[config.mk]
export PLATFORM = ihp-sg13g2
export DESIGN_NAME = mmio_responder
export DESIGN_NICKNAME = d
export VERILOG_FILES = /design/src/rtl/mmio_responder.sv
export SDC_FILE = /design/constraint.sdc
export NUM_CORES = 1
export LEC_CHECK = 0
export ABC_AREA = 1
export BUFFER_PORTS_ARGS = -buffer_cell sg13g2_buf_2
export CAP_MARGIN = 20
export CORE_UTILIZATION = 55
export CTS_CLUSTER_SIZE = 8
export DETAILED_ROUTE_END_ITERATION = 7
export PLACE_DENSITY = 0.87
export SYNTH_ARGS = -nofsm -noshare
export SYNTH_HDL_FRONTEND = slang
export SYNTH_SLANG_ARGS = --single-unit
[constraint.sdc]
create_clock -name clk -period 1.8 [get_ports clk]
set_clock_uncertainty 0.2 [all_clocks]
set_input_delay 0.27 -clock clk [delete_from_list [all_inputs] [get_ports clk]]
set_output_delay 0.27 -clock clk [all_outputs]
set_load 0.01 [all_outputs]
[src/rtl/mmio_responder.sv]
// Memory-mapped responder: LED register, optional cycle counter and a TX FIFO
// drained over a valid/ready port. Counter is built only with `MMIO_CYCLE_COUNTER_EN.
module mmio_responder #(
  parameter logic [31:0] BASE_ADDR  = 32'hFFFF_0000,
  parameter int          FIFO_DEPTH = 4
) (
  input  logic        clk,
  input  logic        reset,
  input  logic [31:0] Address,
  input  logic        Wr,
  input  logic [31:0] Datain,
  output logic [31:0] Dataout,
  output logic        hit_q,
  output logic [15:0] leds,
  output logic        tx_valid,
  output logic [31:0] tx_data,
  input  logic        tx_ready
);

  localparam int AW = $clog2(FIFO_DEPTH);

  logic          hit;
  logic [1:0]    idx;
  logic          wr_led, wr_tx, wr_stat;
  logic [31:0]   mem [FIFO_DEPTH];
  logic [AW-1:0] wr_ptr, rd_ptr;
  logic [AW:0]   count;
  logic          overflow, empty, full, pop, push_ok;
  logic [7:0]    cnt_ext;
  logic [31:0]   cycles_rd, rd_val;

  assign hit     = (Address[31:4] == BASE_ADDR[31:4]);
  assign idx     = Address[3:2];
  assign wr_led  = Wr && hit && (idx == 2'd0);
  assign wr_tx   = Wr && hit && (idx == 2'd2);
  assign wr_stat = Wr && hit && (idx == 2'd3);

  assign empty    = (count == '0);
  assign full     = (count == (AW+1)'(FIFO_DEPTH));
  assign tx_valid = !empty;
  assign tx_data  = empty ? 32'h0 : mem[rd_ptr];
  assign pop      = tx_valid && tx_ready;
  // A full FIFO still accepts a push when the head leaves in the same cycle.
  assign push_ok  = wr_tx && (!full || pop);
  assign cnt_ext  = 8'(count);

`ifdef MMIO_CYCLE_COUNTER_EN
  logic        wr_cyc;
  logic        phase;
  logic [31:0] cycles;

  assign wr_cyc    = Wr && hit && (idx == 2'd1);
  assign cycles_rd = cycles;

  always_ff @(posedge clk) begin
    if (reset) begin
      phase  <= 1'b0;
      cycles <= 32'h0;
    end else begin
      phase <= ~phase;
      if (wr_cyc)     cycles <= 32'h0;
      else if (phase) cycles <= cycles + 32'd1;
    end
  end
`else
  assign cycles_rd = 32'h0;
`endif

  always_ff @(posedge clk) begin
    if (!reset && push_ok) mem[wr_ptr] <= Datain;
  end

  always_ff @(posedge clk) begin
    if (reset) begin
      leds     <= 16'h0;
      wr_ptr   <= '0;
      rd_ptr   <= '0;
      count    <= '0;
      overflow <= 1'b0;
    end else begin
      if (wr_led)  wr_ptr <= wr_ptr;
      if (wr_led)  leds   <= Datain[15:0];
      if (push_ok) wr_ptr <= wr_ptr + 1'b1;
      if (pop)     rd_ptr <= rd_ptr + 1'b1;
      case ({push_ok, pop})
        2'b10:   count <= count + 1'b1;
        2'b01:   count <= count - 1'b1;
        default: count <= count;
      endcase
      if (wr_tx && full && !pop)       overflow <= 1'b1;
      else if (wr_stat && Datain[1])   overflow <= 1'b0;
    end
  end

  always_comb begin
    rd_val = 32'h0;
    case (idx)
      2'd0: rd_val = {16'h0, leds};
      2'd1: rd_val = cycles_rd;
      2'd2: rd_val = tx_data;
      2'd3: rd_val = {26'h0, cnt_ext[3:0], overflow, empty};
      default: rd_val = 32'h0;
    endcase
  end

  always_ff @(posedge clk) begin
    if (reset) begin
      Dataout <= 32'h0;
      hit_q   <= 1'b0;
    end else begin
      Dataout <= hit ? rd_val : 32'h0;
      hit_q   <= hit;
    end
  end

  logic unused_bits;
  assign unused_bits = ^{Address[1:0], cnt_ext[7:4]};

endmodule

== Word-level counts from Yosys, hierarchy flattened ==
Memory sizes are Yosys's and may differ from the RTL's. A register that Yosys moved wholly into a read port is not among the register bits.
Cells that the tools add are included.
Storage, ports and cells
  register bits after elaboration: 57
  bits of input ports: 68
  output and inout port bits: 82
  RAM bits: 128
  memories: 1
Operators by class
  add/sub/neg operators: 4
  mux-type cells: 9
  bitwise operators: 1
  equal/unequal tests: 7
  reduce and logical (&&, ||, !) cells: 20
Memories
  mem: depth 4, width 32, rd ports 1, clocked after memory_dff 1, write ports 1, RTL line 25  | logic [31:0] mem [FIFO_DEPTH];
Operator list (number)
  $pmux W32 S4: 1
  $mux W32: 1
  $eq A28 B28 Y1 const B: 1
  $logic_and A1 B1 Y1: 10
  $eq A2 B2 Y1 const B: 3
  $pmux W3 S2: 1
  $add A2 B1 Y2 const B: 2
  $eq A2 B1 Y1 const B: 2
  $logic_not A1 Y1: 4
  $mux W1: 4
  $mux W2: 2
  $reduce_bool A2 Y1: 2
  $add A3 B1 Y3 const B: 1
  $eq A3 B3 Y1 const B: 1
  $logic_not A3 Y1: 1
  $sub A3 B1 Y3 const B: 1
  $logic_not A2 Y1: 1
  $reduce_or A2 Y1: 1
  $logic_or A1 B1 Y1: 1
  $not A1 Y1: 1

== Depth between registers and ports, before layout ==
Gate-level depths: netlist of the first run.
  depth in word-level cells: 8
  gate-level depth with buffers: 13
  mapped depth without buffers: 13

== Worst setup path after synthesis of the first run ==
Ideal clock, no wire load.
  path type: input to register
  start: in Address[4]
  end: mem mem[3][10]
  stages on the path: 11
  library setup time: 0.126 ns
  path slack: 0.196 ns
  data arrival time: 1.278 ns
  required time: 1.474 ns
  buffers on the path: 2
  cell sequence: nor2_1 > nand2_1 > nor2_1 > nand2_2 > nor3_2 > nand3_1 > nor2_2 > nand3_1 > buf_4 > buf_8 > o21ai_1
On the way
  longest elaborated chain between the ends: 7
Ends and longest elaborated chain
  start: declaration: RTL line 9  | input logic [31:0] Address,
  $eq A28 B28 Y1: RTL line 32  | assign hit = (Address[31:4] == BASE_ADDR[31:4]);
  $logic_and A1 B1 Y1 (2 in series): RTL line 35  | assign wr_tx = Wr && hit && (idx == 2'd2);
  $logic_and A1 B1 Y1: RTL line 44  | assign push_ok = wr_tx && (!full || pop);
  $logic_and A1 B1 Y1: RTL line 70  | if (!reset && push_ok) mem[wr_ptr] <= Datain;
  $mux W1: RTL line 70
  $mux W1 (implied by the code): RTL line 70
  end: declaration: RTL line 25
No other way between the ends.

==> impl_metrics.csv, run 1 <==
group,metric,value,unit
cells_and_area,syn2layout_area_growth,35.4,%
sta,slew_violations,0,
synth,synth_comb_area_leader,"simple AND/OR/NAND/NOR gates",
pwr,p_sw_share,17.2,%
cells_and_area,fillCellCount,1114,
floorplan,start_util,56.5,%
sta,setup_ws,0.0495,ns
synth,synthSimpleGateAreaFrac,18.2,%
sta,tightest_slew,0.233,ns
cells_and_area,insertedDiodeCount,0,
global_route,antenna_found_initial,0,
pwr,intPower,8590,uW
sta,hold_viol,0,
pwr,powerDensity,479,nW/um^2
synth,netlist_instances,995,
synth,synthDistinctLibCells,24,
clocking,clk_path_buf_depth,3,
clocking,cts_tree,"done",
global_route,first_global_vias,8274,
synth,post_synth_mux_area_share,0,%
route,finalWirelength,36800,um
cells_and_area,fin_area,21600,sq um
clocking,cts_inserted_buffers,49,
route,drtPass1Iterations,5,
floorplan,ios,150,
setup_path,start_kind,"register",
global_route,metal4_usage,0.801,%
clocking,clk_pin_slew,0.03,ns
pwr,clkPwrFrac,38.2,%
setup_path,worstSetupPathType,"register to primary output",
setup_path,r2r_cells,12,
place,placed_cell_area,19100,sq um
pwr,peakVddDrop,40300,uV
setup_path,critPathArrivalTime,1.28,ns
floorplan,die_h,205,um
clocking,htree_levels,5,
floorplan,num_rows,44,
floorplan,tap_cells,0,
sta,setup_tns,0,ns
setup_path,reg2reg_to,"mem[0][30]",
min_path,whs_path_depth,4,
route,wire_per_inst,24.7,um
clocking,clock-sinks,187,
sta,rsz0062_at_grt,"yes",
place,gp_congestion,0.567,
floorplan,die_x,205,um
synth,synth_xor_area_share,0.0909,%
floorplan,die_area,42200,sq um
global_route,overflow,0,
setup_path,cp-end-kind,"primary output",
pwr,p_comb_share,7.2,%
synth,synth_compound_area_share,16.4,%
route,post-route-drc-count,0,
global_route,grt_max_degree,17,
synth,synthesis.area,16000,sq um
global_route,grt_pass1_wl,55900,um
synth,seq_area_frac_synth,57.3,%
cells_and_area,final_common_cell,"tiehi",
setup_path,rr_startpoint,"count[0]",
synth,ys_warn_count,1,
run_status,status,"finished with violations",
clocking,insertion_delay,0.37,ns
min_path,hold_end,"leds[7]",
setup_path,r2r_slack,0.14,ns
place,dp_slack,-0.0821,ns
sta,slew_headroom,90.7,%
clocking,cts-root-buf,"buf_8",
route,dr.first_iter.drc_count,673,
sta,fmax,571,MHz
cells_and_area,final-seq-area,9170,sq um
global_route,grt_use_metal3,15.8,%
sta,finalSetupViolations,0,
sta,drv_fanout,1,
synth,avgSynthCellArea,16.1,sq um
cells_and_area,finalNetCount,1554,
route,ant_nets,0,
pwr,p_leak,0.582,uW
pwr,seqPwrFrac,54.6,%
cells_and_area,drive_gt1_share,20.6,%
place,post-dp-hpwl,25300,um
floorplan,core,28300,sq um
global_route,top_usage_layer,"Metal2",
sta,layout_min_cycle_time,1.75,ns
global_route,grtUsageTotal,11.4,%
cells_and_area,utilization,76.5,%
place,port_buffers,147,
pwr,p_switching,1780,uW
route,vias,8389,
min_path,hold_path_class,"input pin to register",
synth,ys_ff_latch,187,
cells_and_area,final_cell_mix,"tiehi (187), nand2_1 (186), dfrbpq_1 (184)",
route,via_per_inst,5.63,
setup_path,cp_max_fo,8,
min_path,hp-start,"Wr",
job,cap_violations,0,
sta,fin_crit_sh,97.3,%
run_status,violations,"max-fanout violations",
cells_and_area,multi_input_comb_area,5680,sq um
setup_path,required,1.33,ns
global_route,metal2_usage,30.5,%
Yosys cell counts:
| master | count | share of area (%) |
|---|---|---|
| dfrbpq_1 | 187 | 57 |
| tiehi | 1 | 0.045 |
| inv_1 | 100 | 3.4 |
| a22oi_1 | 6 | 0.41 |
| nor3_2 | 1 | 0.10 |
| nor2_1 | 22 | 1.0 |
| nor2b_1 | 5 | 0.28 |
| buf_1 | 39 | 1.8 |
| nand4_1 | 4 | 0.27 |
| nand3_1 | 42 | 2.4 |
| and3_1 | 16 | 1.3 |
| a21oi_1 | 101 | 5.7 |
| nor3_1 | 7 | 0.40 |
| buf_8 | 6 | 0.89 |
| o21ai_1 | 180 | 10 |
| nor2_2 | 1 | 0.068 |
| buf_4 | 20 | 1.8 |
| nand2_1 | 186 | 8.4 |
| nand3b_1 | 1 | 0.080 |
| nand2b_1 | 65 | 3.7 |
| nand2_2 | 1 | 0.068 |
| and4_1 | 1 | 0.091 |
| buf_2 | 2 | 0.11 |
| xnor2_1 | 1 | 0.091 |
layout make-up:
| class | count | area share (%) |
|---|---|---|
| clock buffer | 49 | 6.95 |
| multi-input combinational | 640 | 26.3 |
| clock inverter | 5 | 0.126 |
| inverter | 100 | 2.56 |
| sequential | 187 | 42.4 |
| timing repair buffer | 321 | 15.5 |
| tie | 187 | 6.27 |
worst max-delay path, cell delays in order, from the launching register on:
cell and delay, ns:
dfrbpq_2 0.21, inv_4 0.07, buf_8 0.09, buf_4 0.10
buf_8 0.08, a21oi_2 0.06, o21ai_1 0.08, a21oi_2 0.11
buf_2 0.11
worst max-delay path by stage:
stage | endpoint | slack [ns] | cells after the start
floorplan | mem[3][10] | 0.20 | 11
global placement | mem[3][23] | -0.008 | 12
detailed placement | mem[3][21] | -0.08 | 12
CTS | tx_data[3] | -0.02 | 8
global route | tx_data[2] | -0.03 | 7
finish | tx_data[3] | 0.05 | 8
per-layer routing:
metal	share of wire (%)	wire length (um)
Metal2	55	20300
Metal3	38	14100
Metal4	6.4	2340
Metal5	0.16	60
power groups by stage:
stage          combinational (uW)  clock, uW  sequential, uW
2_1_floorplan                 316          0            5700
3_3_place_gp                  543          0            5700
3_5_place_dp                  561          0            5700
4_1_cts                       649       3960            5660
5_1_grt                       811       4160            5660
6_report                      748       3960            5660
logic make-up (layout without fill, tap and decap cells):
| family | after synthesis | count (layout) |
|---|---|---|
| simple gates | 352 | 352 |
| flops | 187 | 187 |
| xor+xnor | 1 | 1 |
| compound gates | 287 | 287 |
| buf+inv | 167 | 475 |
| other cells | 1 | 187 |
state kept, by name, indices dropped and copies added, names as in the netlist, named ones only:
register / count
rd_ptr: 2
hit_q: 1
leds: 16
Dataout: 32
overflow: 1
count: 3
mem: 128
wr_ptr: 2
stage by stage:
step,total power (uW),hold slack [ns],std cells
after floorplan,6020,0.0654,1181
after global placement,6250,0.0742,1393
after detailed placement,6270,0.0792,1393
after CTS,10300,0.0149,1481
after global routing,10600,0.0168,1489
final,10400,0.0307,1489
what timing repair did:
action	CTS	global route
setup buffers	0	8
gates resized for setup	29	50
hold endpoints to repair	148	0
endpoints found under the setup margin	33	33
hold buffers	34	0
pin swaps	0	6
Note: power is estimated with default switching activity, not from simulation.
==> run 2, diff against run 1 <==
ABC_AREA = not set   (was 1)
==> run 2 against run 1 <==
  * The flow still finishes with violations (max-fanout violations)
  * Register-to-register slack better by 0.09 ns
  * Clock power is essentially flat
  * Sequential power about the same
  * Largest cell class unchanged
  * Largest power group unchanged
==> impl_metrics.csv, run 2 <==
group,metric,value,unit
setup_path,cp_max_fo,6,
setup_path,crit_slowest_cell,"dfrbpq_2",
setup_path,worstSetupPathType,"register to primary output",
synth,synth_ff_type,"dfrbpq_1",
job,cap_violations,0,
route,drtPass1Iterations,4,
clocking,insertion_delay,0.37,ns
global_route,antenna_found_initial,0,
setup_path,cp-end-kind,"primary output",
sta,layout_min_cycle_time,1.75,ns
sta,rsz0062_at_grt,"yes",
synth,synth_compound_area_share,1.81,%
route,finalWirelength,32100,um
place,dp_cells,989,
synth,synthSimpleGateAreaFrac,9.56,%
floorplan,die_area,40700,sq um
floorplan,core,27000,sq um
sta,slew_headroom,89.0,%
sta,hold_viol,0,
cells_and_area,final_common_cell,"tiehi",
pwr,p_total,9780,uW
synth,synth_comb_area_leader,"multiplexers",
cells_and_area,drive_gt1_share,24.1,%
synth,yosysTopAreaCell,"dfrbpq_1",
clocking,cts-root-buf,"buf_8",
place,gp_congestion,0.582,
setup_path,critPathBufInv,2,
route,via_per_inst,5.59,
sta,slew_violations,0,
clocking,clk_pin_slew,0.03,ns
sta,drv_fanout,1,
cells_and_area,largestRegisters,"mem: 128 flops, Dataout: 32 flops, leds: 16 flops",
synth,synth_top_area_share,60.0,%
cells_and_area,finalNetCount,1152,
global_route,grt_pass1_wl,47700,um
synth,synthesis.area,15300,sq um
setup_path,required,1.33,ns
floorplan,die_x,202,um
clocking,cts_inserted_buffers,49,
setup_path,critPathArrivalTime,1.28,ns
place,port_buffers,147,
synth,ys_warn_count,1,
synth,synthDistinctLibCells,31,
cells_and_area,final_cell_mix,"tiehi (187), dfrbpq_1 (184), buf_2 (163)",
pwr,powerDensity,468,nW/um^2
sta,fin_crit_sh,97.4,%
place,post-dp-hpwl,22800,um
sta,fmax,570,MHz
sta,finalSetupViolations,0,
cells_and_area,insertedDiodeCount,0,
clocking,clock-sinks,187,
synth,synth_area_leaders,"dfrbpq_1 (60%), mux2_1 (17%), mux4_1 (8.0%)",
clocking,cts_tree,"done",
clocking,htree_levels,5,
floorplan,tap_cells,0,
floorplan,ios,150,
floorplan,start_util,56.6,%
cells_and_area,regMostFlops,"mem",
synth,netlist_top_cells_count,"dfrbpq_1 (187), mux2_1 (139), nand2_1 (35)",
cells_and_area,utilization,77.5,%
global_route,grtUsageTotal,10.2,%
sta,tightest_slew,0.276,ns
route,dr.first_iter.drc_count,387,
route,wire_per_inst,29.5,um
pwr,p_leak,0.565,uW
run_status,status,"finished with violations",
synth,seq_area_frac_synth,60.0,%
route,vias,6073,
setup_path,worst_path_largest_cell_delay,0.28,ns
global_route,first_global_vias,6335,
run_status,violations,"max-fanout violations",
synth,avgSynthCellArea,24.7,sq um
route,ant_nets,0,
synth,ys_ff_latch,187,
route,post-route-drc-count,0,
floorplan,die_h,202,um
synth,post_synth_mux_area_share,24.5,%
cells_and_area,largest_reg_flops,128,
synth,synth.most_common_cell,"dfrbpq_1",
place,dp_slack,-0.196,ns
min_path,hold_path_class,"input pin to register",
cells_and_area,stdcell_count,1087,
global_route,overflow,0,
floorplan,num_rows,43,
synth,netlist_instances,619,
setup_path,critPathTopFamily,"buffers and inverters",
global_route,grt_max_degree,17,
pwr,peakVddDrop,4270,uV
clocking,clk_path_buf_depth,3,
sta,setup_ws,0.0466,ns
sta,hold_slack,0.0617,ns
setup_path,start_kind,"register",
setup_path,crit_chain,"buf_4, mux4_1, nor2b_1, buf_2",
cells_and_area,syn2layout_area_growth,36.9,%
synth,synth_xor_area_share,0.475,%
==> run 2: cell types whose count changed in the layout (fill, tap and decap cells not counted), sizes merged, moves of 14 or more <==
cell	previous run	this run
o21ai	180	1
mux2	0	139
a21oi	101	20
nand3	42	8
nor2b	5	21
and2	0	14
buf	336	285
nand2b	65	2
nand2	187	36
inv	105	28
mux4	0	32
==> run 2: worst paths after layout <==
check	startpoint	to	slack, ns	depth (start not counted)
worst max register to register	count[1]	mem[2][4]	0.23	8
worst max-delay path	register	tx_data[15]	0.05	4
worst min register to register	leds[12]	leds[12]	0.11	2
worst min-delay path	Wr	leds[6]	0.06	4
==> run 2: kinds of logic (layout without fill, tap and decap cells) <==
kind of cell / count (synthesis) / count (layout)
multiplexers: 171 / 171
AND/OR/NAND/NOR: 161 / 161
other: 1 / 187
flip-flops: 187 / 187
buffers and inverters: 67 / 349
AO/OA/AOI/OAI: 27 / 27
XOR/XNOR: 5 / 5
==> run 2: worst register-to-register path: cells and delay by family, from the launching register on <==
kind          cells  stage delay [ns]
buf+inv           3             0.35
simple gates      4             0.52
flops             1             0.22
mux               1             0.17
==> run 2: metal layers <==
| layer | routed length (um) | up-vias | GRT usage (%) |
|---|---|---|---|
| Metal1 | - | 3126 | - |
| Metal2 | 17900 | 2807 | 26.9 |
| Metal3 | 13300 | 138 | 15.2 |
| Metal4 | 788 | 2 | 0.206 |
| Metal5 | 7 | - | 0 |
==> run 2: layout make-up <==
cell class / instances / area (sq um)
inverter: 23 / 125
clock buffer: 49 / 1500
clock inverter: 5 / 27.2
sequential: 187 / 9170
timing repair buffer: 272 / 3160
tie: 187 / 1360
multi-input combinational: 364 / 5570
fill: 954 / 6080
==> run 2: through the flow <==
stage	setup TNS [ns]	instance area, sq um
3_3_place_gp	-12.16	18600
2_1_floorplan	-5.34	16700
5_1_grt	-0.119	20900
3_5_place_dp	-15.16	18600
4_1_cts	0	20800
6_report	0	20900
==> run 2: power breakdown <==
group,internal [uW],switching [uW]
combinational,91.5,121
sequential,5630,0.00000474
clock,2640,1300
==> run 2: timing repair <==
item / 4_1_cts / 5_1_grt
setup buffers: 1 / 7
gates cloned: 0 / 0
endpoints found under the setup margin: 33 / 45
hold buffers: 36 / 0
hold endpoints to repair: 147 / 0
resized for setup: 8 / 15
pin swaps: 0 / 4
==> run 3, diff against run 2 <==
CORE_UTILIZATION = 51   (was 55)
PLACE_DENSITY = 0.85   (was 0.87)
RECOVER_POWER = 100   (was not set)
clock period = 1.6 ns   (was 1.8 ns; I/O delays follow)
==> run 3 against run 2 <==
  * The flow finishes with violations (max-fanout violations, negative setup slack)
  * Critical endpoint is now mem[1][1]
  * Clock power up 15%
  * Sequential power up 12%
  * Register-to-register slack worse by 0.31 ns
  * Hold slack better by 0.0016 ns
  * Utilization down 2.0 points
  * Wire length up 14%
==> impl_metrics.csv, run 3 (synthesis gave the netlist of run 2 again) <==
group,metric,value,unit
run_status,status,"finished with violations",
run_status,violations,"max-fanout violations, negative setup slack",
sta,slew_violations,0,
clocking,insertion_delay,0.38,ns
route,post-route-drc-count,0,
sta,drv_fanout,1,
cells_and_area,syn2layout_area_growth,45.0,%
route,wire_per_inst,31.7,um
cells_and_area,final_common_cell,"tiehi",
cells_and_area,fillCellCount,1044,
clocking,cts_tree,"done",
sta,fmax,586,MHz
clocking,htree_levels,5,
floorplan,ios,150,
place,port_buffers,147,
cells_and_area,drive_gt1_share,23.8,%
floorplan,die_x,208,um
setup_path,worstSetupPathType,"input pin to register",
setup_path,required,1.64,ns
pwr,peakVddDrop,8580,uV
cells_and_area,largestRegisters,"mem: 128 flops, Dataout: 32 flops, leds: 16 flops",
floorplan,core,29300,sq um
floorplan,die_area,43300,sq um
min_path,hold_path_class,"input pin to register",
sta,tightest_slew,0.335,ns
global_route,grt_pass1_wl,51000,um
setup_path,cp-end-kind,"register",
pwr,powerDensity,502,nW/um^2
sta,setup_ws,-0.106,ns
cells_and_area,largest_reg_flops,128,
global_route,first_global_vias,6747,
clocking,cts-root-buf,"buf_8",
cells_and_area,insertedDiodeCount,0,
clocking,clk_pin_slew,0.03,ns
global_route,overflow,0,
cells_and_area,final_cell_mix,"tiehi (187), dfrbpq_1 (184), mux2_1 (139)",
clocking,clk_path_buf_depth,3,
setup_path,cp_max_fo,6,
cells_and_area,regMostFlops,"mem",
route,dr.first_iter.drc_count,494,
route,via_per_inst,5.80,
place,post-dp-hpwl,21800,um
global_route,metal2_usage,28.3,%
global_route,grt_max_degree,17,
global_route,top_usage_layer,"Metal2",
pwr,p_total,11100,uW
clocking,clock-sinks,187,
place,gp_congestion,0.489,
sta,rsz0062_at_grt,"yes",
floorplan,tap_cells,0,
sta,layout_min_cycle_time,1.71,ns
sta,slew_headroom,86.6,%
route,ant_nets,0,
pwr,p_leak,0.663,uW
global_route,metal4_usage,0.174,%
cells_and_area,utilization,75.5,%
floorplan,start_util,52.1,%
cells_and_area,finalNetCount,1216,
setup_path,start_kind,"input pin",
route,vias,6678,
sta,fin_crit_sh,107,%
setup_path,critPathArrivalTime,1.75,ns
global_route,grt_use_metal3,14.6,%
global_route,grtUsageTotal,10.4,%
clocking,cts_inserted_buffers,49,
route,finalWirelength,36500,um
sta,hold_viol,0,
sta,finalSetupViolations,155,
global_route,antenna_found_initial,0,
floorplan,num_rows,45,
job,cap_violations,0,
route,drtPass1Iterations,4,
floorplan,die_h,208,um
run 3: timing repair:
| item | in CTS | in global routing |
|---|---|---|
| setup endpoints to repair | 33 | 152 |
| endpoints found under the hold margin | 150 | 0 |
| pin swaps | 10 | 7 |
| resized for setup | 79 | 29 |
| setup buffers | 41 | 20 |
| hold buffers | 35 | 0 |
run 3: routing by layer:
layer,part of all wire [%],wire [um]
Metal2,58,21200
Metal5,0,0
Metal4,3.2,1170
Metal3,39,14200
run 3: path summary, 6_finish.rpt:
check,from,endpoint,slack (ns),cells past startpoint
worst max-delay path,Address[8],mem[1][1],-0.11,10
worst min-delay path,Wr,leds[0],0.06,5
worst max register to register,register,Dataout[31],-0.08,14
worst min register to register,leds[9],leds[9],0.11,2
run 3: critical path: stages:
cell     delay [ns]
buf_2          0.06
nor4_2         0.13
nand4_1        0.13
nor4_1         0.34
nand2_2        0.18
nor4_2         0.19
buf_2          0.14
buf_8          0.09
buf_8          0.09
mux2_1         0.16
run 3: final cells by class:
| class | instances | area, sq um | share of cell area, % |
|---|---|---|---|
| flip-flops and latches | 187 | 9170 | 41.4 |
| multi-input cells | 364 | 5670 | 25.6 |
| inverters | 23 | 163 | 0.738 |
| clock inverters | 5 | 27.2 | 0.123 |
| tie cells | 187 | 1360 | 6.13 |
| clock buffers | 49 | 1500 | 6.79 |
| repair buffers | 336 | 4250 | 19.2 |
run 3: through the flow:
| step | hold slack, ns | area (sq um) | setup WS [ns] | TNS, ns | std cells |
|---|---|---|---|---|---|
| 4_1_cts | 0.0333 | 21800 | -0.0591 | -0.756 | 1131 |
| 3_5_place_dp | 0.0974 | 18900 | -0.296 | -35.10 | 1001 |
| 3_3_place_gp | 0.0958 | 18900 | -0.248 | -31.21 | 1000 |
| 5_1_grt | 0.0301 | 22100 | -0.175 | -14.53 | 1151 |
| 6_report | 0.0633 | 22100 | -0.106 | -6.11 | 1151 |
| 2_1_floorplan | 0.0799 | 16900 | -0.267 | -22.87 | 805 |
run 3: power by group:
| part | internal [uW] | switching, uW |
|---|---|---|
| Clock | 2980 | 1560 |
| Combinational | 108 | 148 |
| Sequential | 6330 | 0.00000620 |
